==> src/rtl/scara_pkg.sv <==
// Shared types and constants for the SCARA joint step controller.
package scara_pkg;

    localparam int ANGLE_W = 13;
    localparam int DELTA_W = ANGLE_W + 1;

    typedef enum logic [2:0] {
        ST_IDLE,
        ST_LOAD,
        ST_DIR_SETUP,
        ST_STEPPING,
        ST_DONE
    } state_t;

    function automatic logic [DELTA_W-1:0] absDelta(input logic signed [DELTA_W-1:0] d);
        return d[DELTA_W-1] ? DELTA_W'(-d) : DELTA_W'(d);
    endfunction

endpackage

==> src/rtl/step_pulse_gen.sv <==
// Per-joint step generator: holds the remaining step count, direction and the
// registered step output, advanced by the controller's shared phase strobes.
module step_pulse_gen
    import scara_pkg::*;
(
    input  logic               clk,
    input  logic               reset,
    input  logic               i_load,
    input  logic               i_dir,
    input  logic [DELTA_W-1:0] i_remaining,
    input  logic               i_start,
    input  logic               i_endHigh,
    input  logic               i_endLow,
    output logic               o_step,
    output logic               o_dir,
    output logic               o_advance,
    output logic               o_last
);

    logic [DELTA_W-1:0] r_rem;
    logic               r_dir;
    logic               r_step;

    assign o_advance = i_endLow && (r_rem != '0);
    assign o_last    = (r_rem <= DELTA_W'(1));
    assign o_step    = r_step;
    assign o_dir     = r_dir;

    // A new step is raised on the last low cycle only if another one remains,
    // so the final period ends with the output already low.
    always_ff @(posedge clk or negedge reset) begin
        if (!reset) begin
            r_rem  <= '0;
            r_dir  <= 1'b0;
            r_step <= 1'b0;
        end else if (i_load) begin
            r_rem  <= i_remaining;
            r_dir  <= i_dir;
            r_step <= 1'b0;
        end else if (i_start) begin
            r_step <= (r_rem != '0);
        end else if (i_endHigh) begin
            r_step <= 1'b0;
        end else if (o_advance) begin
            r_rem  <= r_rem - DELTA_W'(1);
            r_step <= (r_rem > DELTA_W'(1));
        end
    end

endmodule

==> src/rtl/joint_step_controller.sv <==
// Two-joint stepper move controller: captures a target on an angleValid rise,
// sets direction, then steps both joints concurrently on a shared phase.
module joint_step_controller
    import scara_pkg::*;
#(
    parameter int STEP_HALF_PERIOD = 500,
    parameter int DIR_SETUP        = 10
)
(
    input  logic                      clk,
    input  logic                      reset,
    input  logic signed [ANGLE_W-1:0] th1,
    input  logic signed [ANGLE_W-1:0] th2,
    input  logic                      angleValid,
    input  logic                      home,
    output logic                      step1,
    output logic                      step2,
    output logic                      dir1,
    output logic                      dir2,
    output logic signed [ANGLE_W-1:0] pos1,
    output logic signed [ANGLE_W-1:0] pos2,
    output logic                      busy,
    output logic                      done
);

    localparam logic [31:0] CNT_SETUP_LAST = 32'(DIR_SETUP - 1);
    localparam logic [31:0] CNT_HIGH_LAST  = 32'(STEP_HALF_PERIOD - 1);
    localparam logic [31:0] CNT_LOW_LAST   = 32'(2 * STEP_HALF_PERIOD - 1);

    state_t                    r_state;
    state_t                    w_next;
    logic                      r_armed;
    logic                      r_busy;
    logic                      r_done;
    logic [31:0]               r_cnt;
    logic signed [ANGLE_W-1:0] r_tgt1;
    logic signed [ANGLE_W-1:0] r_tgt2;
    logic signed [ANGLE_W-1:0] r_pos1;
    logic signed [ANGLE_W-1:0] r_pos2;

    logic signed [DELTA_W-1:0] w_delta1;
    logic signed [DELTA_W-1:0] w_delta2;
    logic w_rise, w_accept, w_zero, w_load, w_start, w_endHigh, w_endLow;
    logic w_step1, w_step2, w_dir1, w_dir2;
    logic w_adv1, w_adv2, w_last1, w_last2;

    // r_armed clears on reset, so a level already high then must drop first.
    assign w_rise    = angleValid && r_armed;
    assign w_accept  = (r_state == ST_IDLE) && !home && w_rise;
    assign w_delta1  = {r_tgt1[ANGLE_W-1], r_tgt1} - {r_pos1[ANGLE_W-1], r_pos1};
    assign w_delta2  = {r_tgt2[ANGLE_W-1], r_tgt2} - {r_pos2[ANGLE_W-1], r_pos2};
    assign w_zero    = (w_delta1 == '0) && (w_delta2 == '0);
    assign w_load    = (r_state == ST_LOAD);
    assign w_start   = (r_state == ST_DIR_SETUP) && (r_cnt == CNT_SETUP_LAST);
    assign w_endHigh = (r_state == ST_STEPPING) && (r_cnt == CNT_HIGH_LAST);
    assign w_endLow  = (r_state == ST_STEPPING) && (r_cnt == CNT_LOW_LAST);

    step_pulse_gen u_joint1 (
        .clk(clk), .reset(reset), .i_load(w_load), .i_dir(w_delta1[DELTA_W-1]),
        .i_remaining(absDelta(w_delta1)), .i_start(w_start), .i_endHigh(w_endHigh),
        .i_endLow(w_endLow), .o_step(w_step1), .o_dir(w_dir1), .o_advance(w_adv1),
        .o_last(w_last1)
    );

    step_pulse_gen u_joint2 (
        .clk(clk), .reset(reset), .i_load(w_load), .i_dir(w_delta2[DELTA_W-1]),
        .i_remaining(absDelta(w_delta2)), .i_start(w_start), .i_endHigh(w_endHigh),
        .i_endLow(w_endLow), .o_step(w_step2), .o_dir(w_dir2), .o_advance(w_adv2),
        .o_last(w_last2)
    );

    always_comb begin
        w_next = r_state;
        case (r_state)
            ST_IDLE:      if (w_accept) w_next = ST_LOAD;
            ST_LOAD:      w_next = w_zero ? ST_DONE : ST_DIR_SETUP;
            ST_DIR_SETUP: if (w_start) w_next = ST_STEPPING;
            ST_STEPPING:  if (w_endLow && w_last1 && w_last2) w_next = ST_DONE;
            ST_DONE:      w_next = ST_IDLE;
            default:      w_next = ST_IDLE;
        endcase
    end

    always_ff @(posedge clk or negedge reset) begin
        if (!reset) begin
            r_state <= ST_IDLE;
            r_armed <= 1'b0;
            r_busy  <= 1'b0;
            r_done  <= 1'b0;
        end else begin
            r_state <= w_next;
            r_armed <= !angleValid;
            r_busy  <= (w_next != ST_IDLE);
            r_done  <= (r_state == ST_DONE);
        end
    end

    // One counter serves as the setup timer and then as the shared step phase.
    always_ff @(posedge clk or negedge reset) begin
        if (!reset) begin
            r_cnt <= '0;
        end else if (((r_state == ST_DIR_SETUP) && !w_start) ||
                     ((r_state == ST_STEPPING) && !w_endLow)) begin
            r_cnt <= r_cnt + 32'd1;
        end else begin
            r_cnt <= '0;
        end
    end

    always_ff @(posedge clk or negedge reset) begin
        if (!reset) begin
            r_tgt1 <= '0;
            r_tgt2 <= '0;
            r_pos1 <= '0;
            r_pos2 <= '0;
        end else begin
            if (w_accept) begin
                r_tgt1 <= th1;
                r_tgt2 <= th2;
            end
            if ((r_state == ST_IDLE) && home) begin
                r_pos1 <= '0;
                r_pos2 <= '0;
            end else begin
                if (w_adv1) r_pos1 <= w_dir1 ? r_pos1 - ANGLE_W'(1) : r_pos1 + ANGLE_W'(1);
                if (w_adv2) r_pos2 <= w_dir2 ? r_pos2 - ANGLE_W'(1) : r_pos2 + ANGLE_W'(1);
            end
        end
    end

    assign step1 = w_step1;
    assign step2 = w_step2;
    assign dir1  = w_dir1;
    assign dir2  = w_dir2;
    assign pos1  = r_pos1;
    assign pos2  = r_pos2;
    assign busy  = r_busy;
    assign done  = r_done;

endmodule

==> config.mk <==
export PLATFORM = ihp-sg13g2
export DESIGN_NAME = joint_step_controller
export DESIGN_NICKNAME = d
export VERILOG_FILES = /design/src/rtl/scara_pkg.sv /design/src/rtl/step_pulse_gen.sv /design/src/rtl/joint_step_controller.sv
export SDC_FILE = /design/constraint.sdc
export NUM_CORES = 1
export LEC_CHECK = 0
export BUFFER_PORTS_ARGS = -buffer_cell sg13g2_buf_1
export CAP_MARGIN = 5
export CORE_AREA = 25 25 195 198
export CTS_BUF_LIST = sg13g2_buf_8 sg13g2_buf_16
export DETAILED_ROUTE_END_ITERATION = 7
export DIE_AREA = 0 0 220 223
export PLACE_DENSITY = 0.85
export SLEW_MARGIN = 20
export SYNTH_ARGS = -nofsm -noshare
export SYNTH_HDL_FRONTEND = slang
export SYNTH_SLANG_ARGS = --single-unit
==> constraint.sdc <==
create_clock -name clk -period 2.15 [get_ports clk]
set_clock_uncertainty 0.2 [all_clocks]
set_input_delay 0.215 -clock clk [delete_from_list [all_inputs] [get_ports clk]]
set_output_delay 0.215 -clock clk [all_outputs]
set_load 0.02 [all_outputs]
==> flow_metrics.env, run 1 <==
export IMPL_grt_pass1_wl_um=56400
export IMPL_core_area_um2=28800
export IMPL_drc=0
export IMPL_p_per_area_nw_per_um2=309
export IMPL_slew_viol_final=0
export IMPL_irDropWorstVdd_v=0.00782
export IMPL_netlist_top_cells_area="dfrbpq_1 37%, o21ai_1 7.0%, nand2_1 5.2%, nor2_1 5.0%, xnor2_1 4.2%"
export IMPL_synth_top_area_share_pct=37.4
export IMPL_leakagePower_uw=0.701
export IMPL_tritoncts="done"
export IMPL_die_y_um=223
export IMPL_grt_max_degree=17
export IMPL_multi_input_area_um2=9280
export IMPL_antenna_found_initial=0
export IMPL_first_global_vias=8935
export IMPL_nets=1476
export IMPL_postPlaceCellArea_um2=17200
export IMPL_status="complete, but fails checks"
export IMPL_synthXorXnorAreaFrac_pct=7.18
export IMPL_detail_route_wl_per_cell_um=25.2
export IMPL_fanout_violations=1
export IMPL_tightest_slew_ps=362
export IMPL_dp_hpwl_um=26500
export IMPL_worstSkewPairLatency_ps=370
export IMPL_grt_total_usage_pct=9.65
export IMPL_rr_startpoint="r_tgt2[2]"
export IMPL_maxCapViolCount=0
export IMPL_n_antenna_cell=0
export IMPL_numCtsBuffers=49
export IMPL_finalCritPeriodShare_pct=111
export IMPL_overflow=0
export IMPL_dieArea_um2=49100
export IMPL_hold_worst_slack_ps=43.9
export IMPL_cts_root_buf="buf_8"
export IMPL_crit_start="r_tgt2[2]"
export IMPL_reg2reg_to="r_state[2]"
export IMPL_endpoint_kind="flop"
export IMPL_clock_path_buffers=3
export IMPL_worstPathRequired_ps=2200
export IMPL_hold_path_end="pos1[12]"
export IMPL_synthDistinctLibCells=33
export IMPL_vias=9643
export IMPL_gp_congestion=0.508
export IMPL_numPortBuffers=61
export IMPL_die_w_um=220
export IMPL_worstPathMaxFanout=4
export IMPL_crit_path_start_kind="flop"
export IMPL_netlist_area_um2=16000
export IMPL_worstHoldPathType="input pin to flop"
export IMPL_path_class="flop to flop"
export IMPL_final_antenna_net_count=0
export IMPL_cts_max_level=5
export IMPL_finalHoldViolCount=0
export IMPL_slew_headroom_pct=85.6
export IMPL_place_ws_ps=-218
export IMPL_period_minus_slack_ps=2390
export IMPL_whs_path_depth=3
export IMPL_initial_core_util_pct=55.4
export IMPL_synth_comb_area_leader="simple AND/OR/NAND/NOR gates"
export IMPL_drt_initial_drc_count=731
export IMPL_muxShareOfSynthArea_pct=2.27
export IMPL_synth_seq_cells=122
export IMPL_seqCellArea_um2=5990
export IMPL_violations="fanout limit, setup timing"
export IMPL_ys_warn_count=1
export IMPL_rsz0062_at_grt="true"
export IMPL_finalSetupViolations=18
export IMPL_r2r_cells=16
export IMPL_synth_top_cell_by_area="dfrbpq_1"
export IMPL_taps=0
export IMPL_vias_per_cell=6.65
export IMPL_final_layout_size_suffix_gt1_share_pct=9.93
export IMPL_nFillCells=1382
export IMPL_drt_pass1_iter_count=5
export IMPL_area_growth_pct=24.2
export IMPL_syn_inst=1157
export IMPL_yosys_area_share_simple_pct=32.8
export IMPL_num_rows=45
export IMPL_synth_nets=1187
export IMPL_power_uw=6120
export IMPL_cts_sinks=122
export IMPL_final_cell_mix="269 x buf_1, 123 x o21ai_1, 114 x dfrbpq_1"
export IMPL_fmax_ghz=0.419
export IMPL_ys_seq_area_share_pct=37.4
export IMPL_clkTransAtPathRegs_ps=20
export IMPL_reg2reg_slack_ps=-240
export IMPL_synth_compound_area_share_pct=14.4
export IMPL_ioPinCount=62
export IMPL_timing_final_ws_setup_ps=-237
export IMPL_syn_avg_cell_area_um2=13.8
export IMPL_design_area_um2=19800
export IMPL_wirelength_um=36600
export IMPL_worstPathArrival_ps=2440
export IMPL_final_common_cell="buf_1"
export IMPL_hp_start="home"
==> worst max-delay path by stage <==
stage	slack, ps	cells after the start	endpoint
2_1_floorplan	-120	11	u_joint2.r_rem[1]
3_3_place_gp	-50	11	r_state[2]
3_5_place_dp	-220	11	u_joint2.r_rem[11]
4_1_cts	-170	13	u_joint2.r_rem[1]
5_1_grt	-350	14	u_joint2.r_rem[11]
6_report	-240	16	r_state[2]
==> cells by family (layout without fill, tap and decap cells) <==
| kind of cell | Yosys count | after routing |
|---|---|---|
| AND/OR/NAND/NOR | 570 | 570 |
| AO/OA/AOI/OAI | 228 | 228 |
| buffers and inverters | 138 | 431 |
| flip-flops | 122 | 122 |
| XOR/XNOR | 79 | 79 |
| multiplexers | 20 | 20 |
==> flip-flops by register name, indices dropped and copies added (netlist names), 3 cells and up <==
name and flops:
r_tgt1 13, r_state 3, pos2 13, r_tgt2 13, u_joint1.r_rem 14, r_cnt 32, u_joint2.r_rem 14, pos1 13
==> layout make-up <==
cell class	count	share of cell area [%]
multi-input combinational	897	46.8
clock buffer	49	7.58
timing repair buffer	333	14.1
inverter	43	1.20
sequential	122	30.2
clock inverter	6	0.165
==> metrics by stage <==
stage	instances	util (%)	TNS [ps]
5_1_grt	1450	68.8	-5510
4_1_cts	1424	67.4	-1240
3_3_place_gp	1327	59.8	-137
3_5_place_dp	1327	59.8	-1770
6_report	1450	68.8	-2850
2_1_floorplan	1157	-	-209
==> power by group <==
part | total (uW) | switching, uW | internal, uW
Combinational | 81.8 | 41.0 | 40.6
Sequential | 2920 | 0.0993 | 2920
Clock | 3120 | 910 | 2210
==> repair_timing <==
item / CTS / global route
pin swaps: 24 / 51
setup buffers: 15 / 28
endpoints found under the hold margin: 27 / 0
hold buffers: 27 / 0
resized for setup: 12 / 48
endpoints found under the setup margin: 17 / 47
==> routing by layer <==
layer | share of wire (%) | routed length [um] | vias to the layer above | global-route usage [%]
Metal3 | 39 | 14200 | 531 | 13.5
Metal4 | 9.1 | 3320 | 4 | 0.894
Metal1 | - | - | 4704 | -
Metal2 | 52 | 19000 | 4404 | 25.8
Metal5 | 0.096 | 35 | - | 0
==> synth_stat cells <==
| cell type | n |
|---|---|
| o21ai_1 | 123 |
| dfrbpq_1 | 122 |
| nand2_1 | 115 |
| nor2_1 | 111 |
| buf_1 | 91 |
| a21oi_1 | 50 |
| nand2b_1 | 46 |
| xnor2_1 | 46 |
| nor3_1 | 44 |
| inv_1 | 43 |
| nor2b_1 | 41 |
| nand3_1 | 39 |
| xor2_1 | 33 |
| nor4_1 | 30 |
| a221oi_1 | 27 |
| nand4_1 | 22 |
| or2_1 | 22 |
| mux2_1 | 20 |
| a21o_1 | 17 |
| and4_1 | 17 |
| and2_1 | 16 |
| and3_1 | 16 |
| or3_1 | 16 |
| nand3b_1 | 13 |
| a22oi_1 | 11 |
| or4_1 | 9 |
| and3_2 | 8 |
| nor4_2 | 3 |
| buf_4 | 2 |
| buf_2 | 1 |
| buf_8 | 1 |
| nand2b_2 | 1 |
| nor2b_2 | 1 |
==> critical path: stages, from the launching register on <==
cell and delay [ps]:
dfrbpq_1 210, inv_1 70, a221oi_1 160, buf_2 120, a221oi_1 120, buf_1 110
or4_1 180, a221oi_1 170, buf_2 130, buf_1 70, a22oi_1 60, a221oi_1 130
buf_2 130, nand4_1 90, a221oi_1 100, buf_2 120, a21o_1 100
Power figures use the tool's default switching activity.
==> run 2: changes to the inputs <==
--- a/config.mk
+++ b/config.mk
@@ -7,11 +7,11 @@
 export LEC_CHECK = 0
 export BUFFER_PORTS_ARGS = -buffer_cell sg13g2_buf_1
 export CAP_MARGIN = 5
-export CORE_AREA = 25 25 195 198
+export CORE_AREA = 20 20 185 188
 export CTS_BUF_LIST = sg13g2_buf_8 sg13g2_buf_16
 export DETAILED_ROUTE_END_ITERATION = 7
-export DIE_AREA = 0 0 220 223
-export PLACE_DENSITY = 0.85
+export DIE_AREA = 0 0 205 208
+export PLACE_DENSITY = 0.86
 export SLEW_MARGIN = 20
 export SYNTH_ARGS = -nofsm -noshare
 export SYNTH_HDL_FRONTEND = slang
==> constraint.sdc (replaced) <==
create_clock -name clk -period 2.21 [get_ports clk]
set_clock_uncertainty 0.2 [all_clocks]
set_input_delay 0.221 -clock clk [delete_from_list [all_inputs] [get_ports clk]]
set_output_delay 0.221 -clock clk [all_outputs]
set_load 0.02 [all_outputs]
==> run 2 against run 1 <==
The run still ends with fanout limit, setup timing unresolved. Worst hold slack got worse by 35 ps. Global-route usage grew 1.5 points. Design area is 0.71% lower. Setup slack got worse by 74 ps. Non-clock buffer count down 20. Critical path depth shrank 2. Clock power down 3%. Largest cell class unchanged. Highest routed layer unchanged.
==> flow_metrics.env, run 2 (synthesized netlist as in run 1, its figures left out) <==
export IMPL_final_common_cell="buf_1"
export IMPL_irDropWorstVdd_v=0.00486
export IMPL_tightest_slew_ps=330
export IMPL_ioPinCount=62
export IMPL_clkTransAtPathRegs_ps=30
export IMPL_violations="fanout limit, setup timing"
export IMPL_final_cell_mix="247 x buf_1, 123 x o21ai_1, 112 x dfrbpq_1"
export IMPL_largest_reg_flops=32
export IMPL_top_register="r_cnt"
export IMPL_taps=0
export IMPL_fmax_ghz=0.397
export IMPL_period_minus_slack_ps=2520
export IMPL_finalCritPeriodShare_pct=114
export IMPL_dp_hpwl_um=26100
export IMPL_detail_route_wl_per_cell_um=26.2
export IMPL_antenna_found_initial=0
export IMPL_place_ws_ps=-156
export IMPL_finalHoldViolCount=0
export IMPL_slew_viol_final=0
export IMPL_nets=1456
export IMPL_globalRoute_busiestLayer="Metal2"
export IMPL_die_y_um=208
export IMPL_numPortBuffers=61
export IMPL_status="complete, but fails checks"
export IMPL_num_rows=43
export IMPL_tritoncts="done"
export IMPL_power_uw=5960
export IMPL_endpoint_kind="flop"
export IMPL_vias=9657
export IMPL_leakagePower_uw=0.593
export IMPL_dieArea_um2=42600
export IMPL_final_layout_size_suffix_gt1_share_pct=10.3
export IMPL_worstPathRequired_ps=2260
export IMPL_maxCapViolCount=0
export IMPL_cts_max_level=5
export IMPL_grt_use_metal3_pct=15.3
export IMPL_nFillCells=1161
export IMPL_drt_initial_drc_count=655
export IMPL_slew_headroom_pct=86.8
export IMPL_cts_sinks=122
export IMPL_reg2reg_slack_ps=-310
export IMPL_worstPathMaxFanout=4
export IMPL_design_area_um2=19700
export IMPL_grt_max_degree=17
export IMPL_worstSkewPairLatency_ps=390
export IMPL_finalSetupViolations=15
export IMPL_grt_total_usage_pct=11.1
export IMPL_cts_root_buf="buf_8"
export IMPL_first_global_vias=8834
export IMPL_worstHoldPathType="input pin to flop"
export IMPL_n_antenna_cell=0
export IMPL_overflow=0
export IMPL_path_class="flop to flop"
export IMPL_vias_per_cell=6.75
export IMPL_metal2_usage_pct=30.1
export IMPL_postPlaceCellArea_um2=16900
export IMPL_rsz0062_at_grt="true"
export IMPL_grt_util_metal4_pct=1.11
export IMPL_core_area_um2=26800
export IMPL_reg2reg_to="u_joint2.r_rem[9]"
export IMPL_p_per_area_nw_per_um2=303
export IMPL_crit_path_end="u_joint2.r_rem[9]"
export IMPL_fanout_violations=1
export IMPL_gp_congestion=0.503
export IMPL_crit_path_start_kind="flop"
export IMPL_r2r_cells=14
export IMPL_wirelength_um=37500
export IMPL_clock_path_buffers=3
export IMPL_worstPathArrival_ps=2580
export IMPL_final_antenna_net_count=0
export IMPL_reg_largest_list="r_cnt (32), u_joint1.r_rem (14), u_joint2.r_rem (14)"
export IMPL_die_w_um=205
export IMPL_area_growth_pct=23.3
export IMPL_rr_startpoint="pos2[1]"
export IMPL_numCtsBuffers=49
export IMPL_crit_start="pos2[1]"
export IMPL_drc=0
export IMPL_timing_final_ws_setup_ps=-311
export IMPL_drt_pass1_iter_count=5
export IMPL_initial_core_util_pct=59.7
export IMPL_grt_pass1_wl_um=56500
==> run 2: changes by cell type in the layout (fill, tap and decap cells not counted), sizes merged <==
cell	previous run	this run
buf	355	334
inv	49	50
dlygate4sd3	27	28
==> run 2: layout make-up <==
type	count	area, um2	share of cell area (%)
Clock inverter	7	38.1	0.193
Inverter	43	236	1.20
Timing Repair Buffer	313	2620	13.3
Sequential cell	122	5990	30.4
Clock buffer	49	1500	7.64
Multi-Input combinational cell	897	9300	47.2
==> run 2: routing by layer <==
metal   up-vias  routed length (um)  share of wire, %
Metal1     4660                   -                 -
Metal5        -                  62              0.17
Metal3      626               14300                38
Metal2     4367               19200                51
Metal4        4                3920                10
==> run 2: timing repair <==
item | CTS | global route
hold endpoints to repair | 30 | 0
resized for setup | 11 | 47
endpoints found under the setup margin | 14 | 40
setup buffers | 25 | 37
pin swaps | 14 | 44
cloned | 0 | 0
hold buffers | 28 | 0
==> run 2: worst min-delay path by stage <==
stage / cells after the start / startpoint / to
after floorplan: 2 / u_joint1.r_rem[13] / u_joint1.r_rem[13]
after global placement: 2 / u_joint1.r_rem[13] / u_joint1.r_rem[13]
after detailed placement: 2 / u_joint1.r_rem[13] / u_joint1.r_rem[13]
after CTS: 3 / home / pos1[12]
after global routing: 3 / home / pos1[12]
final: 3 / home / pos1[12]
==> run 2: critical path, stage by stage, from the launching register on <==
cell      delay [ps]
dfrbpq_2         180
nand2b_2         100
a221oi_1         170
a221oi_1         200
or4_1            270
a221oi_1         220
buf_2            160
o21ai_1           90
buf_2            110
a221oi_1         170
buf_2            150
buf_2             90
nor4_2            40
xnor2_1          120
o21ai_1          110
==> run 2: through the flow <==
step	util, %	hold WS, ps	TNS (ps)	std cells
floorplan	-	46.5	-61.3	1157
detailed placement	63.3	63.7	-658	1290
finish	73.6	9.08	-2990	1431
CTS	71.7	8.54	-212	1399
global route	73.6	-39.4	-5230	1431
global placement	63.3	53.9	-23.8	1290
==> run 2: power by group <==
part           switching, uW  internal, uW
Combinational           41.0          40.6
Sequential             0.128          2840
Clock                    889          2150
==> run 3: changes to the inputs <==
--- a/config.mk
+++ b/config.mk
@@ -12,6 +12,7 @@
 export DETAILED_ROUTE_END_ITERATION = 7
 export DIE_AREA = 0 0 205 208
 export PLACE_DENSITY = 0.86
+export RECOVER_POWER = 25
 export SLEW_MARGIN = 20
 export SYNTH_ARGS = -nofsm -noshare
 export SYNTH_HDL_FRONTEND = slang
==> constraint.sdc (replaced) <==
create_clock -name clk -period 2.95 [get_ports clk]
set_clock_uncertainty 0.2 [all_clocks]
set_input_delay 0.295 -clock clk [delete_from_list [all_inputs] [get_ports clk]]
set_output_delay 0.295 -clock clk [all_outputs]
set_load 0.02 [all_outputs]
==> run 3 against run 2 <==
Critical path type unchanged. Non-clock buffer count fell by 132. Fmax fell by 8.9%. Utilization fell by 5.0 points. Final cell count fell by 9.3%. Wire length fell by 13%. The run ends with fanout limit unresolved. Largest power group unchanged. Sequential cell count did not move.
==> flow_metrics.env, run 3 (synthesized netlist as in run 1, its figures left out) <==
export IMPL_leakagePower_uw=0.641
export IMPL_violations="fanout limit"
export IMPL_finalCritPeriodShare_pct=93.8
export IMPL_finalHoldViolCount=0
export IMPL_initial_core_util_pct=59.7
export IMPL_final_antenna_net_count=0
export IMPL_path_depth=12
export IMPL_n_antenna_cell=0
export IMPL_grt_max_degree=17
export IMPL_numPortBuffers=61
export IMPL_period_minus_slack_ps=2770
export IMPL_status="complete, but fails checks"
export IMPL_p_int_uw=3770
export IMPL_power_frac_clock_pct=50.9
export IMPL_grt_total_usage_pct=10.2
export IMPL_drt_initial_drc_count=692
export IMPL_drt_pass1_iter_count=4
export IMPL_cpMostUsedCell="a221oi_1"
export IMPL_dp_hpwl_um=24200
export IMPL_p_per_area_nw_per_um2=242
export IMPL_area_growth_pct=14.9
export IMPL_wirelength_um=32500
export IMPL_wl_metal3_um=13700
export IMPL_final_cell_mix="151 x buf_1, 123 x o21ai_1, 122 x dfrbpq_1"
export IMPL_num_rows=43
export IMPL_seqPwrFrac_pct=47.8
export IMPL_largest_reg_flops=32
export IMPL_fin_setup_tns_ps=0
export IMPL_cp_cell_sequence="buf_1, a221oi_1, a221oi_1, buf_2, buf_1, or4_1, and3_1, a221oi_1, or4_1, nand3_1, and4_1, nor4_1"
export IMPL_cts_repair_resized=0
export IMPL_taps=0
export IMPL_reg2reg_slack_ps=180
export IMPL_grt_pass1_wl_um=52200
export IMPL_tightest_slew_ps=405
export IMPL_rsz0062_at_grt="false"
export IMPL_hp_start="u_joint2.r_rem[13]"
export IMPL_p_comb_share_pct=1.3
export IMPL_dieArea_um2=42600
export IMPL_path_class="flop to flop"
export IMPL_cts_sinks=122
export IMPL_switchingPower_uw=684
export IMPL_worstSkewPairLatency_ps=370
export IMPL_cts_root_buf="buf_8"
export IMPL_clock_path_buffers=3
export IMPL_r2r_cells=12
export IMPL_numCtsBuffers=49
export IMPL_nFillCells=1319
export IMPL_hold_path_end="u_joint2.r_rem[13]"
export IMPL_worstHoldPathType="flop to flop"
export IMPL_vias=8674
export IMPL_core_area_um2=26800
export IMPL_die_y_um=208
export IMPL_worstPathMaxFanout=7
export IMPL_power_uw=4450
export IMPL_crit_path_start_kind="flop"
export IMPL_worstPathRequired_ps=2970
export IMPL_die_w_um=205
export IMPL_wl_metal2_um=16700
export IMPL_fmax_ghz=0.361
export IMPL_critPathTopFamily="simple AND/OR/NAND/NOR gates"
export IMPL_fanout_violations=1
export IMPL_rr_startpoint="pos2[2]"
export IMPL_overflow=0
export IMPL_hold_worst_slack_ps=69.7
export IMPL_reg2reg_to="u_joint2.r_rem[2]"
export IMPL_drc=0
export IMPL_slowest_stage="a221oi_1"
export IMPL_cts_max_level=5
export IMPL_slowest_delay_ps=300
export IMPL_endpoint_kind="flop"
export IMPL_netSwitchingFraction_pct=15.4
export IMPL_slew_viol_final=0
export IMPL_tritoncts="done"
export IMPL_antenna_found_initial=0
export IMPL_reg_largest_list="r_cnt (32), u_joint1.r_rem (14), u_joint2.r_rem (14)"
export IMPL_top_register="r_cnt"
export IMPL_whs_path_depth=2
export IMPL_worstPathArrival_ps=2790
export IMPL_first_global_vias=8274
export IMPL_detail_route_wl_per_cell_um=25.0
export IMPL_gp_congestion=0.507
export IMPL_vias_per_cell=6.68
export IMPL_final_common_cell="buf_1"
export IMPL_maxCapViolCount=0
export IMPL_metal4_length_um=2120
export IMPL_path_buf_inv=3
export IMPL_irDropWorstVdd_v=0.00476
export IMPL_nets=1324
export IMPL_final_layout_size_suffix_gt1_share_pct=5.01
export IMPL_ioPinCount=62
export IMPL_clkTransAtPathRegs_ps=30
export IMPL_finalSetupViolations=0
export IMPL_slew_headroom_pct=83.9
[run 3: cell types whose count changed in the layout (fill, tap and decap cells not counted), moves of 5 or more]
cell / previous run / this run
nor4_2: 16 / 3
buf_2: 33 / 3
dfrbpq_2: 10 / 0
nor4_1: 17 / 30
buf_1: 247 / 151
nor3_2: 7 / 0
nand2_1: 110 / 115
dfrbpq_1: 112 / 122
nand2_2: 5 / 0
nor3_1: 37 / 44
buf_4: 5 / 0
[run 3: layout make-up]
cell class / instances / area [um2] / share of cell area (%)
multi-input cells: 897 / 9040 / 49.3
inverters: 43 / 234 / 1.28
clock inverters: 6 / 32.7 / 0.178
flip-flops and latches: 122 / 5980 / 32.6
clock buffers: 49 / 1500 / 8.19
repair buffers: 181 / 1560 / 8.52
[run 3: metrics by stage]
stage	area, um2	instances	setup WS, ps	utilization [%]
2_1_floorplan	16000	1157	603	-
3_3_place_gp	16300	1211	371	61.0
3_5_place_dp	16300	1211	230	61.0
4_1_cts	18300	1293	166	68.4
5_1_grt	18400	1298	48.7	68.6
6_report	18400	1298	183	68.6
[run 3: worst max-delay path by stage]
stage / from / to / slack (ps)
after floorplan: r_cnt[0] / r_cnt[31] / 600
after global placement: pos2[2] / u_joint2.r_rem[1] / 370
after detailed placement: pos2[2] / u_joint2.r_rem[1] / 230
after CTS: pos2[2] / u_joint2.r_rem[1] / 170
after global routing: pos2[2] / r_state[2] / 50
final: pos2[2] / u_joint2.r_rem[2] / 180
[run 3: worst register-to-register path: stages (launching register included)]
cell and delay [ps]:
dfrbpq_1 210, buf_1 150, a221oi_1 300, a221oi_1 160
buf_2 130, buf_1 70, or4_1 200, and3_1 120
a221oi_1 260, or4_1 220, nand3_1 270, and4_1 180
nor4_1 140
[run 3: routing by layer]
layer	vias to the layer above	GRT usage, %	share of wire [%]
Metal1	4382	-	-
Metal2	3938	27.1	51
Metal3	354	15.1	42
Metal4	0	0.306	6.5
Metal5	-	0	0
[run 3: power by group through the flow]
stage / clock (uW) / combinational [uW] / sequential (uW)
2_1_floorplan: 0 / 0.330 / 2140
3_3_place_gp: 0 / 36.3 / 2140
3_5_place_dp: 0 / 37.4 / 2140
4_1_cts: 2280 / 59.6 / 2130
5_1_grt: 2370 / 64.0 / 2130
6_report: 2260 / 58.8 / 2130
[run 3: repair_timing]
item	4_1_cts	5_1_grt
endpoints found under the setup margin	0	3
endpoints found under the hold margin	27	0
setup buffers	0	5
hold buffers	27	0
